`src/rtl/bus_matrix_pkg.sv`:
```
// -----------------------------------------------------------------------------
// bus_matrix_pkg
// Shared types and constants for the programmable bus-matrix address decoder.
//   region_cfg_t    : one programmable address region (start/end inclusive,
//                     target slave index, secure-only flag, enable).
//   cfg_field_e     : selects which part of a region a config write updates.
//   ATTR_*          : bit positions inside the attribute write word.
//   apply_cfg_write : returns a region with one field replaced by write data.
// Region addresses are held at the maximum supported width (64 bits) so the
// package stays independent of the decoder's ADDR_WIDTH parameter.
// -----------------------------------------------------------------------------
package bus_matrix_pkg;

  localparam int MAX_ADDR_W = 64;
  localparam int SLV_IDX_W  = 4;

  typedef struct packed {
    logic [MAX_ADDR_W-1:0] start;
    logic [MAX_ADDR_W-1:0] end_addr;
    logic [SLV_IDX_W-1:0]  slave_idx;
    logic                  secure;
    logic                  enable;
  } region_cfg_t;

  typedef enum logic [1:0] {
    CFG_FIELD_START = 2'd0,
    CFG_FIELD_END   = 2'd1,
    CFG_FIELD_ATTR  = 2'd2,
    CFG_FIELD_RSVD  = 2'd3
  } cfg_field_e;

  localparam int ATTR_EN_BIT  = 0;
  localparam int ATTR_SEC_BIT = 1;
  localparam int ATTR_SLV_LSB = 2;
  localparam int ATTR_SLV_MSB = 5;

  // Replace the selected field of a region; the reserved field leaves it intact.
  function automatic region_cfg_t apply_cfg_write(input region_cfg_t cur,
                                                  input cfg_field_e  field,
                                                  input logic [MAX_ADDR_W-1:0] wdata);
    region_cfg_t nxt;
    nxt = cur;
    case (field)
      CFG_FIELD_START: nxt.start    = wdata;
      CFG_FIELD_END:   nxt.end_addr = wdata;
      CFG_FIELD_ATTR: begin
        nxt.enable    = wdata[ATTR_EN_BIT];
        nxt.secure    = wdata[ATTR_SEC_BIT];
        nxt.slave_idx = wdata[ATTR_SLV_MSB:ATTR_SLV_LSB];
      end
      default: nxt = cur;
    endcase
    return nxt;
  endfunction

endpackage

```
`src/rtl/bus_matrix_region_match.sv`:
```
// -----------------------------------------------------------------------------
// bus_matrix_region_match
// Purely combinational priority match of one address against the region table.
// A region matches when enabled and start <= addr <= end (unsigned). A region
// with start > end can never satisfy both bounds, so it never matches.
// The lowest-numbered matching region wins.
// Ports:
//   i_table     : region table (N_REGIONS entries)
//   i_addr      : address to decode
//   o_hit       : at least one region matched
//   o_slave_idx : slave index of the winning region
//   o_secure    : secure-only flag of the winning region
// -----------------------------------------------------------------------------
module bus_matrix_region_match
  import bus_matrix_pkg::*;
#(
  parameter int N_REGIONS  = 8,
  parameter int ADDR_WIDTH = 32
) (
  input  region_cfg_t [N_REGIONS-1:0] i_table,
  input  logic [ADDR_WIDTH-1:0]       i_addr,
  output logic                        o_hit,
  output logic [SLV_IDX_W-1:0]        o_slave_idx,
  output logic                        o_secure
);

  logic [MAX_ADDR_W-1:0] w_addr_ext;
  logic [N_REGIONS-1:0]  w_match;

  // Compare at full region width so the stored upper bits still take part.
  assign w_addr_ext = MAX_ADDR_W'(i_addr);

  // Per-region inclusive bound check.
  always_comb begin
    w_match = {N_REGIONS{1'b0}};
    for (int i = 0; i < N_REGIONS; i++) begin
      w_match[i] = i_table[i].enable &&
                   (i_table[i].start <= w_addr_ext) &&
                   (w_addr_ext <= i_table[i].end_addr);
    end
  end

  // Scan from the top down so the lowest matching index overwrites the rest.
  always_comb begin
    o_hit       = 1'b0;
    o_slave_idx = {SLV_IDX_W{1'b0}};
    o_secure    = 1'b0;
    for (int i = N_REGIONS - 1; i >= 0; i--) begin
      o_hit       = o_hit | w_match[i];
      o_slave_idx = w_match[i] ? i_table[i].slave_idx : o_slave_idx;
      o_secure    = w_match[i] ? i_table[i].secure    : o_secure;
    end
  end

endmodule

```
`src/rtl/bus_matrix_prog_decoder.sv`:
```
// -----------------------------------------------------------------------------
// bus_matrix_prog_decoder
// Programmable address decoder for a bus matrix. Each accepted request is
// decoded against a register-held region table and the one-hot slave select
// (or a decode/security error) is presented one cycle later on a
// valid/ready response channel. Error responses are logged (first address and
// type, saturating count). The region table is writable field by field until
// the lock bit is set.
// Ports:
//   clk_i, rst_ni                 : clock, async active-low reset
//   req_valid_i/req_ready_o       : request handshake, req_addr_i, req_secure_i
//   rsp_valid_o/rsp_ready_i       : response handshake
//   rsp_slave_sel_o               : one-hot target, zero on error
//   rsp_dec_err_o, rsp_sec_err_o  : decode miss / security violation
//   cfg_we_i, cfg_idx_i, cfg_field_i, cfg_wdata_i : region table write port
//   cfg_lock_i                    : sets the sticky lock bit
//   cfg_err_o                     : one-cycle pulse for a rejected write
//   err_valid_o, err_addr_o, err_type_o, err_count_o, err_clr_i : error log
// -----------------------------------------------------------------------------
module bus_matrix_prog_decoder
  import bus_matrix_pkg::*;
#(
  parameter int                          M_SLAVES            = 4,
  parameter int                          ADDR_WIDTH          = 32,
  parameter int                          N_REGIONS           = 8,
  parameter region_cfg_t [N_REGIONS-1:0] RESET_MAP           = '0,
  parameter int                          USE_DEFAULT_SLAVE   = 0,
  parameter int                          DEFAULT_SLAVE_INDEX = 0
) (
  input  logic                  clk_i,
  input  logic                  rst_ni,
  input  logic                  req_valid_i,
  output logic                  req_ready_o,
  input  logic [ADDR_WIDTH-1:0] req_addr_i,
  input  logic                  req_secure_i,
  output logic                  rsp_valid_o,
  input  logic                  rsp_ready_i,
  output logic [M_SLAVES-1:0]   rsp_slave_sel_o,
  output logic                  rsp_dec_err_o,
  output logic                  rsp_sec_err_o,
  input  logic                  cfg_we_i,
  input  logic [((N_REGIONS > 1) ? $clog2(N_REGIONS) : 1)-1:0] cfg_idx_i,
  input  logic [1:0]            cfg_field_i,
  input  logic [ADDR_WIDTH-1:0] cfg_wdata_i,
  input  logic                  cfg_lock_i,
  output logic                  cfg_err_o,
  output logic                  err_valid_o,
  output logic [ADDR_WIDTH-1:0] err_addr_o,
  output logic                  err_type_o,
  output logic [7:0]            err_count_o,
  input  logic                  err_clr_i
);

  localparam int IDX_W     = (N_REGIONS > 1) ? $clog2(N_REGIONS) : 1;
  localparam int IDX_SPACE = 1 << IDX_W;
  // Table lookups instead of magnitude compares: bit k set when index k exists.
  localparam logic [IDX_SPACE-1:0] IDX_VALID_MASK = IDX_SPACE'((64'd1 << N_REGIONS) - 64'd1);
  localparam logic [15:0]          SLV_VALID_MASK = 16'((32'd1 << M_SLAVES) - 32'd1);
  localparam logic [M_SLAVES-1:0]  SEL_ONE        = M_SLAVES'(1'b1);

  region_cfg_t [N_REGIONS-1:0] r_table;
  logic                  r_lock;
  logic                  r_cfg_err;
  logic                  r_rsp_valid;
  logic [M_SLAVES-1:0]   r_rsp_sel;
  logic                  r_rsp_dec_err;
  logic                  r_rsp_sec_err;
  logic [ADDR_WIDTH-1:0] r_rsp_addr;
  logic                  r_err_valid;
  logic [ADDR_WIDTH-1:0] r_err_addr;
  logic                  r_err_type;
  logic [7:0]            r_err_count;

  logic                  w_hit;
  logic [SLV_IDX_W-1:0]  w_win_slave;
  logic                  w_win_secure;
  logic [M_SLAVES-1:0]   w_sel;
  logic                  w_dec_err;
  logic                  w_sec_err;
  logic                  w_req_fire;
  logic                  w_rsp_fire;
  logic                  w_err_fire;
  logic                  w_cfg_bad;
  logic                  w_cfg_wr;
  logic                  w_cfg_reject;

  bus_matrix_region_match #(
    .N_REGIONS  (N_REGIONS),
    .ADDR_WIDTH (ADDR_WIDTH)
  ) u_match (
    .i_table     (r_table),
    .i_addr      (req_addr_i),
    .o_hit       (w_hit),
    .o_slave_idx (w_win_slave),
    .o_secure    (w_win_secure)
  );

  // The response register empties whenever the consumer takes it, so a new
  // request can be accepted in the same cycle (full throughput).
  assign req_ready_o = !r_rsp_valid || rsp_ready_i;
  assign w_req_fire  = req_valid_i && req_ready_o;
  assign w_rsp_fire  = r_rsp_valid && rsp_ready_i;
  assign w_err_fire  = w_rsp_fire && (r_rsp_dec_err || r_rsp_sec_err);

  // Config write qualification: out-of-range index, reserved field or lock.
  assign w_cfg_bad    = !IDX_VALID_MASK[cfg_idx_i] || (cfg_field_i == 2'd3);
  assign w_cfg_wr     = cfg_we_i && !r_lock && !w_cfg_bad;
  assign w_cfg_reject = cfg_we_i && (r_lock || w_cfg_bad);

  // Turn the match result into select/error; security is checked before index range.
  always_comb begin
    w_sel     = {M_SLAVES{1'b0}};
    w_dec_err = 1'b0;
    w_sec_err = 1'b0;
    if (w_hit) begin
      if (w_win_secure && !req_secure_i) begin
        w_sec_err = 1'b1;
      end else if (!SLV_VALID_MASK[w_win_slave]) begin
        w_dec_err = 1'b1;
      end else begin
        w_sel = SEL_ONE << w_win_slave;
      end
    end else if (USE_DEFAULT_SLAVE != 0) begin
      if (DEFAULT_SLAVE_INDEX < M_SLAVES) begin
        w_sel = SEL_ONE << DEFAULT_SLAVE_INDEX;
      end else begin
        w_dec_err = 1'b1;
      end
    end else begin
      w_dec_err = 1'b1;
    end
  end

  // Region table: decode above always sees the pre-write contents.
  always_ff @(posedge clk_i or negedge rst_ni) begin
    if (!rst_ni) begin
      r_table <= RESET_MAP;
    end else if (w_cfg_wr) begin
      r_table[cfg_idx_i] <= apply_cfg_write(r_table[cfg_idx_i], cfg_field_e'(cfg_field_i),
                                            MAX_ADDR_W'(cfg_wdata_i));
    end
  end

  // Sticky lock bit and rejected-write pulse.
  always_ff @(posedge clk_i or negedge rst_ni) begin
    if (!rst_ni) begin
      r_lock    <= 1'b0;
      r_cfg_err <= 1'b0;
    end else begin
      r_lock    <= r_lock | cfg_lock_i;
      r_cfg_err <= w_cfg_reject;
    end
  end

  // Response register: load on accept, hold under back-pressure, drop when taken.
  always_ff @(posedge clk_i or negedge rst_ni) begin
    if (!rst_ni) begin
      r_rsp_valid   <= 1'b0;
      r_rsp_sel     <= {M_SLAVES{1'b0}};
      r_rsp_dec_err <= 1'b0;
      r_rsp_sec_err <= 1'b0;
      r_rsp_addr    <= {ADDR_WIDTH{1'b0}};
    end else if (w_req_fire) begin
      r_rsp_valid   <= 1'b1;
      r_rsp_sel     <= w_sel;
      r_rsp_dec_err <= w_dec_err;
      r_rsp_sec_err <= w_sec_err;
      r_rsp_addr    <= req_addr_i;
    end else if (rsp_ready_i) begin
      r_rsp_valid   <= 1'b0;
    end
  end

  // Error log: clear wins over capture; count saturates at 255.
  always_ff @(posedge clk_i or negedge rst_ni) begin
    if (!rst_ni) begin
      r_err_valid <= 1'b0;
      r_err_addr  <= {ADDR_WIDTH{1'b0}};
      r_err_type  <= 1'b0;
      r_err_count <= 8'd0;
    end else if (err_clr_i) begin
      r_err_valid <= 1'b0;
      r_err_addr  <= {ADDR_WIDTH{1'b0}};
      r_err_type  <= 1'b0;
      r_err_count <= 8'd0;
    end else if (w_err_fire) begin
      if (!r_err_valid) begin
        r_err_valid <= 1'b1;
        r_err_addr  <= r_rsp_addr;
        r_err_type  <= r_rsp_sec_err;
      end
      if (r_err_count != 8'hFF) begin
        r_err_count <= r_err_count + 8'd1;
      end
    end
  end

  assign rsp_valid_o     = r_rsp_valid;
  assign rsp_slave_sel_o = r_rsp_sel;
  assign rsp_dec_err_o   = r_rsp_dec_err;
  assign rsp_sec_err_o   = r_rsp_sec_err;
  assign cfg_err_o       = r_cfg_err;
  assign err_valid_o     = r_err_valid;
  assign err_addr_o      = r_err_addr;
  assign err_type_o      = r_err_type;
  assign err_count_o     = r_err_count;

endmodule

```
`config.mk`:
```
export PLATFORM = ihp-sg13g2
export DESIGN_NAME = bus_matrix_prog_decoder
export DESIGN_NICKNAME = d
export VERILOG_FILES = /design/src/rtl/bus_matrix_pkg.sv /design/src/rtl/bus_matrix_region_match.sv /design/src/rtl/bus_matrix_prog_decoder.sv
export SDC_FILE = /design/constraint.sdc
export NUM_CORES = 2
export LEC_CHECK = 0
export BUFFER_PORTS_ARGS = -buffer_cell sg13g2_buf_2
export CORE_MARGIN = 20
export CORE_UTILIZATION = 30
export DETAILED_ROUTE_END_ITERATION = 7
export GPL_TIMING_DRIVEN = 0
export PLACE_DENSITY = 0.53
export SLEW_MARGIN = 20
export SYNTH_ARGS = -nofsm -noshare
export SYNTH_HDL_FRONTEND = slang
export SYNTH_HIERARCHICAL = 1
export SYNTH_SLANG_ARGS = --single-unit
```
`constraint.sdc`:
```
create_clock -name clk_i -period 6.65 [get_ports clk_i]
set_input_delay 0.3325 -clock clk_i [delete_from_list [all_inputs] [get_ports clk_i]]
set_output_delay 0.3325 -clock clk_i [all_outputs]
set_load 0.03 [all_outputs]
```
# Word level (Yosys, flattened, before mapping)
# Memory sizes are Yosys's and may differ from the RTL's.
# Cells that the tools add are included.
totals:
  ff_bits: 1155
  romBits: 24
  output_inout_bits: 51
  memories: 2
classes:
  n_addsub: 1
  n_lt_le_gt_ge: 19
  eq_ne: 5
  shift: 1
  muxes: 50
  n_bitwise: 8
  n_reduce_logical: 39
memory_table:
  columns: ["memory", "words", "word_bits", "rd", "rd_clocked_by_memory_dff", "write_ports", "line_no", "text"]
  rows:
  - ["(no name shown)", 16, 1, 1, 0, 0, "bus_matrix_prog_decoder.sv:118", "end else if (!SLV_VALID_MASK[w_win_slave]) begin"]
  - ["(no name shown)", 8, 1, 1, 0, 0, "bus_matrix_prog_decoder.sv:106", "assign w_cfg_bad = !IDX_VALID_MASK[cfg_idx_i] || (cfg_field_i == 2'd3);"]
ops:
  columns: ["operator", "n"]
  rows:
  - ["$bwmux W1072", 1]
  - ["$le A32 B64 Y1", 8]
  - ["$le A64 B32 Y1", 8]
  - ["$bmux W134 S3", 1]
  - ["$demux W134 S3", 1]
  - ["$mux W134", 2]
  - ["$mux W64", 4]
  - ["$mux W32", 3]
  - ["$mux W4", 11]
  - ["$logic_and A1 B1 Y1", 24]
  - ["$mux W8", 3]
  - ["$mux W1", 22]
  - ["$mux W6", 2]
  - ["$add A8 B1 Y8 const B", 1]
  - ["$ne A8 B8 Y1 const B", 1]
  - ["$or A1 B1 Y1", 8]
  - ["$reduce_bool A2 Y1", 3]
  - ["$logic_not A1 Y1", 5]
  - ["$lt A4 B5 Y1 const B", 1]
  - ["$eq A2 B2 Y1 const B", 2]
  - ["$logic_or A1 B1 Y1", 4]
  - ["$lt A3 B4 Y1 const B", 1]
  - ["$reduce_and A2 Y1", 2]
  - ["$shl A1 B4 Y4 const A", 1]
  - ["other kinds (4)", 4]

# Depth between registers and ports, before layout
depth:
  ltp_word: 16
  mapped_depth: 22

# By module
# The synthesis kept the hierarchy.
modules_own_cells:
  columns: ["mod", "n_inst", "cells_each", "area_per_inst_um2", "seq_area_each_um2"]
  rows:
  - ["bus_matrix_prog_decoder", 1, 5254, 100860.8, 56582.1]
  - ["bus_matrix_region_match", 1, 2458, 25228.3, 0.0]

# Worst setup path before layout
# OpenSTA, ideal clock, no wires.
synth_path:
  path_kind: "input-to-reg"
  startpoint: "input req_addr_i[18]"
  endpoint: "register r_rsp_sel[0], in the netlist rsp_slave_sel_o[0]"
  setup_ps: 128
  arrival_ps: 2392
  setup_slack_ps: 4129
  cell_stages: 21
  cell_sequence: "buf_8 -> buf_8 -> nor2b_1 -> nor4_1 -> and4_1 -> nand3_1 -> nor4_1 -> mux2_1 -> inv_1 -> a221oi_1 -> buf_2 -> or4_1 -> buf_2 -> a221oi_1 -> nand3b_1 -> and2_1 -> nor2b_1 -> nand2b_1 -> nor4_1 -> nand2b_1 -> o21ai_1"
synth_lines:
  columns: ["element", "line_no", "text"]
  rows:
  - ["from (decl)", "bus_matrix_prog_decoder.sv:34", "input logic [ADDR_WIDTH-1:0] req_addr_i,"]
  - ["$le A64 B32 Y1", "bus_matrix_region_match.sv:38", "(i_table[i].start <= w_addr_ext) &&"]
  - ["$logic_and A1 B1 Y1", "bus_matrix_region_match.sv:37", "w_match[i] = i_table[i].enable &&"]
  - ["$logic_and A1 B1 Y1", "bus_matrix_region_match.sv:38", null]
  - ["$mux W1 (7 in series)", "bus_matrix_region_match.sv:51", "o_secure = w_match[i] ? i_table[i].secure : o_secure;"]
  - ["$mux W1 *", "bus_matrix_region_match.sv:51", null]
  - ["named net w_win_secure", "bus_matrix_prog_decoder.sv:76", "logic w_win_secure;"]
  - ["$logic_and A1 B1 Y1 *", "bus_matrix_prog_decoder.sv:116", "if (w_win_secure && !req_secure_i) begin"]
  - ["$mux W4 *", "bus_matrix_prog_decoder.sv:116", null]
  - ["$mux W4 *", "bus_matrix_prog_decoder.sv:115", "if (w_hit) begin"]
  - ["to (signal assigned)", "bus_matrix_prog_decoder.sv:159", "r_rsp_sel <= {M_SLAVES{1'b0}};"]
  - ["to (signal assigned)", "bus_matrix_prog_decoder.sv:165", "r_rsp_sel <= w_sel;"]
  - ["to (decl)", "bus_matrix_prog_decoder.sv:65", "logic [M_SLAVES-1:0] r_rsp_sel;"]
# Mark *: on every way through the listed nets, which the timed path passes. The rest lies on a longest branch. The select of a mux whose other input is x is not followed.
# A chain may end at the register's enable or synchronous reset.

# Worst setup path after layout
layout_path:
  startpoint: "input req_addr_i[26]"
  endpoint: "register r_rsp_sel[2], in the netlist rsp_slave_sel_o[2]"
# Same word-level chain as after synthesis.

==> results by stage <==
Run status:
- The flow ran to the end, but the final reports show violations.
- The final reports fail on max-fanout violations, negative setup slack.

Critical path:
- The worst setup path is captured at a register.
- The maximum fanout along the worst path is 8.
- The critical path is of the primary input to register type.
- Data on the critical path arrives at its endpoint at 7.17 ns.
- STA classifies the critical path startpoint as a primary input.
- The worst path required time is 6.97 ns.

Timing:
- The maximum clock frequency is 146 MHz.
- In the finished design, the share of the clock period the worst path needs comes to 1.03.
- The shortest period the worst path allows is 6.85 ns.
- Across the routed clock network, the largest skew measured is 0.0145 ns.
- Setup repair after global routing left no endpoint under its margin.
- The final hold violation count is 0.
- The final max-slew violation count is 0.
- The max-fanout violation count is 5.
- The worst setup slack after layout is -0.203 ns.
- The worst slew margin relative to its limit is 0.374.
- Setup violations remaining at the end of the flow were counted as 4.
- At the pin with the least slew margin, the transition time is 1.57 ns.

Route:
- Before antenna repair, the detailed router went through 6 iterations.
- In the routed layout, each cell is associated on average with a via count of 8.68.
- The routed layout has 76400 vias.
- Dividing the detail-routed wire length by the instance count gives 73.3 um.
- In the routed design, unresolved DRC markers number 0.
- The count of nets left with antenna violations once routing finished came out at 0.
- The number of DRC markers in iteration 0 is 11100.
- The final layout contains routed wiring with a total length of 645 mm.

Floorplanning:
- The core area is 416000 um^2.
- The flow inserted 0 tap cells.
- 128 I/O pins were placed.
- The die covers 474000 um^2.
- The initial core utilization is 0.303.
- From bottom edge to top edge, the die measures 688 um.
- The number of placement rows is 170.
- In this run the horizontal extent of the chip is 688 um.

Power and ir drop:
- After layout, the design draws a total of 0.0185 W.
- The leakage power summed over all cells is 18000 nW.
- The maximum vdd drop is 2620 uV.
- Dividing total power by cell area gives a power density of 130 nW/um^2.

Synth:
- The library cell with the largest summed area after synthesis is sg13g2_dfrbpq_1.
- For this run, the register share of the synthesized area comes to 0.449.
- Summing every instance area after synthesis gives 126000 um^2.
- The top-area cell type share of the netlist area is 0.449.
- Ranked by total cell area, the synthesized netlist is headed by sg13g2_dfrbpq_1 45%, sg13g2_o21ai_1 9.2%, sg13g2_nand2_1 6.9%.
- Synthesis instantiated 39 different standard cells from the library.
- The average instance area after synthesis is 16.4 um^2.
- The total nets after synthesis is 7789.
- The top flip-flop cell by instance count after synthesis is sg13g2_dfrbpq_1.
- The Yosys step of the flow raised 4 warnings.
- Synthesis produced a netlist whose cell count is 7712.
- In this run, synthesis produced a sequential element count of 1155.

Placed design:
- The cell count after placement is 8528.
- The port buffer count is 120.
- Detailed placement ended at an HPWL of 519 mm.
- The global placer's final weighted congestion is 0.635.

Final layout:
- Leaving out fill and tap cells, the most frequent cell in the layout is sg13g2_o21ai_1.
- The post-layout net count is 8837.
- In the layout the commonest cells are 1278 x sg13g2_o21ai_1, 1197 x sg13g2_nand2_1, 1155 x sg13g2_dfrbpq_1.
- The area growth from synthesis to layout is 13.0%.
- In the final layout, the share of cells above drive strength 1 is 0.124.
- The number of non-filler instances in the completed layout is 8799.

Clocking:
- Gates resized during post-CTS repair numbered 0.
- The number of buffers created by CTS is 194.
- The CTS sink count is 1155.
- The maximum clock insertion buffer count is 4.
- After clock tree synthesis, the clock-pin slew on the worst setup and hold paths is 0.03 ns.
- The tree is rooted in a sg13g2_buf_16.
- TritonCTS built the clock tree.
- CTS built an H-tree with a depth of 5.
- For the worst-skew pair, the clock arrives at the later sink with an insertion delay of 0.46 ns.

GRT:
- The initial antenna violation count came to 16.
- The number of global-route vias before repair is 67300.
- The aggregate global-route resource usage is 0.168.
- The largest net degree at the start of global routing is 17.
- The global-route wire length before repair is 806 mm.
- For this run the aggregate overflow at the end of global routing stands at 0.

Worst hold path:
- The class of the worst hold path is primary input to register.

Job:
- The number of maximum-capacitance constraint violations is 0.
[layer usage]
layer | part of all wire | wire length, um | GRT usage
Metal2 | 0.35 | 227000 | 0.326
Metal3 | 0.44 | 281000 | 0.272
Metal4 | 0.16 | 106000 | 0.0580
Metal5 | 0.048 | 30600 | 0.0232
[cell families after synthesis]
group / share of synthesized area
AOI/OAI and AO/OA: 0.175
xor gates and xnor gates: 0.0323
buffers and inverters: 0.100
DFF: 0.449
muxes: 0.0602
and+or+nand+nor: 0.184
[worst max-delay path: stages]
cell	delay (ns)
sg13g2_dlygate4sd3_1	0.34
sg13g2_buf_2	0.11
sg13g2_buf_8	0.09
sg13g2_buf_1	0.29
sg13g2_buf_8	0.17
sg13g2_buf_1	0.27
sg13g2_buf_4	0.21
sg13g2_buf_1	0.27
sg13g2_nor2b_1	0.14
sg13g2_nor4_1	0.13
sg13g2_nand3_1	0.12
sg13g2_nor4_1	0.53
sg13g2_nand3_1	0.64
sg13g2_nor4_1	1.00
sg13g2_nor3_1	0.51
sg13g2_a221oi_1	0.76
sg13g2_buf_2	0.32
sg13g2_nor2b_1	0.13
sg13g2_o21ai_1	0.06
sg13g2_and2_1	0.10
sg13g2_nor2b_1	0.10
sg13g2_nand2b_1	0.09
sg13g2_nor4_1	0.17
sg13g2_nand2b_1	0.14
sg13g2_o21ai_1	0.10
[synthesized netlist by cell type (all sizes together) (131+ instances only)]
cell,number
a21oi,182
a221oi,285
a22oi,309
buf,758
dfrbpq,1155
inv,252
mux2,345
nand2,1206
nand2b,284
nor2,385
nor2b,178
nor4,204
o21ai,1278
xnor2,131
xor2,150
[worst paths after layout]
check	cells past startpoint	slack, ns	start	end
max	25	-0.20	req_addr_i[26]	rsp_slave_sel_o[2]
min	4	0.14	req_secure_i	rsp_sec_err_o
max reg2reg	17	1.21	r_table[168]	rsp_slave_sel_o[2]
min reg2reg	1	0.27	r_table[115]	r_table[115]
max in group asynchronous	7	4.55	rst_ni	r_table[32]
min in group asynchronous	2	0.36	rst_ni	r_table[127]
[what timing repair did]
item                      4_1_cts  5_1_grt
hold buffers                   36        0
setup buffers                   0        0
hold endpoints to repair       36        0
[state kept, by name, indices dropped and copies added (netlist names)]
name,flops
r_lock,1
rsp_valid_o,1
err_count_o,8
r_table,1072
err_type_o,1
rsp_sec_err_o,1
r_rsp_addr,32
err_valid_o,1
rsp_dec_err_o,1
cfg_err_o,1
rsp_slave_sel_o,4
err_addr_o,32
[metrics by stage]
step	hold WS [ns]	setup TNS (ns)	instance area (um^2)	util	setup WS [ns]
floorplan	0.252	0	126000	-	4.13
global placement	0.264	-9335.73	127000	0.305	-9.29
detailed placement	0.268	-0.0433	132000	0.318	-0.0197
CTS	0.0126	0	142000	0.342	0.204
global route	0.0319	0	142000	0.342	0.223
finish	0.137	-0.782	142000	0.342	-0.203
[power breakdown]
part | switching, W | internal, W
Clock | 0.00249 | 0.00458
Sequential | 0.000137 | 0.00961
Combinational | 0.00115 | 0.000545
[layout make-up]
class | count | area, um^2
fill | 26700 | 274000
multi-input combinational | 5547 | 56900
clock inverter | 2 | 16.3
sequential | 1155 | 56600
inverter | 252 | 1410
clock buffer | 209 | 9480
buffer | 758 | 11300
antenna | 24 | 131
timing repair buffer | 852 | 6730
Note: power is estimated with default switching activity, not from simulation.
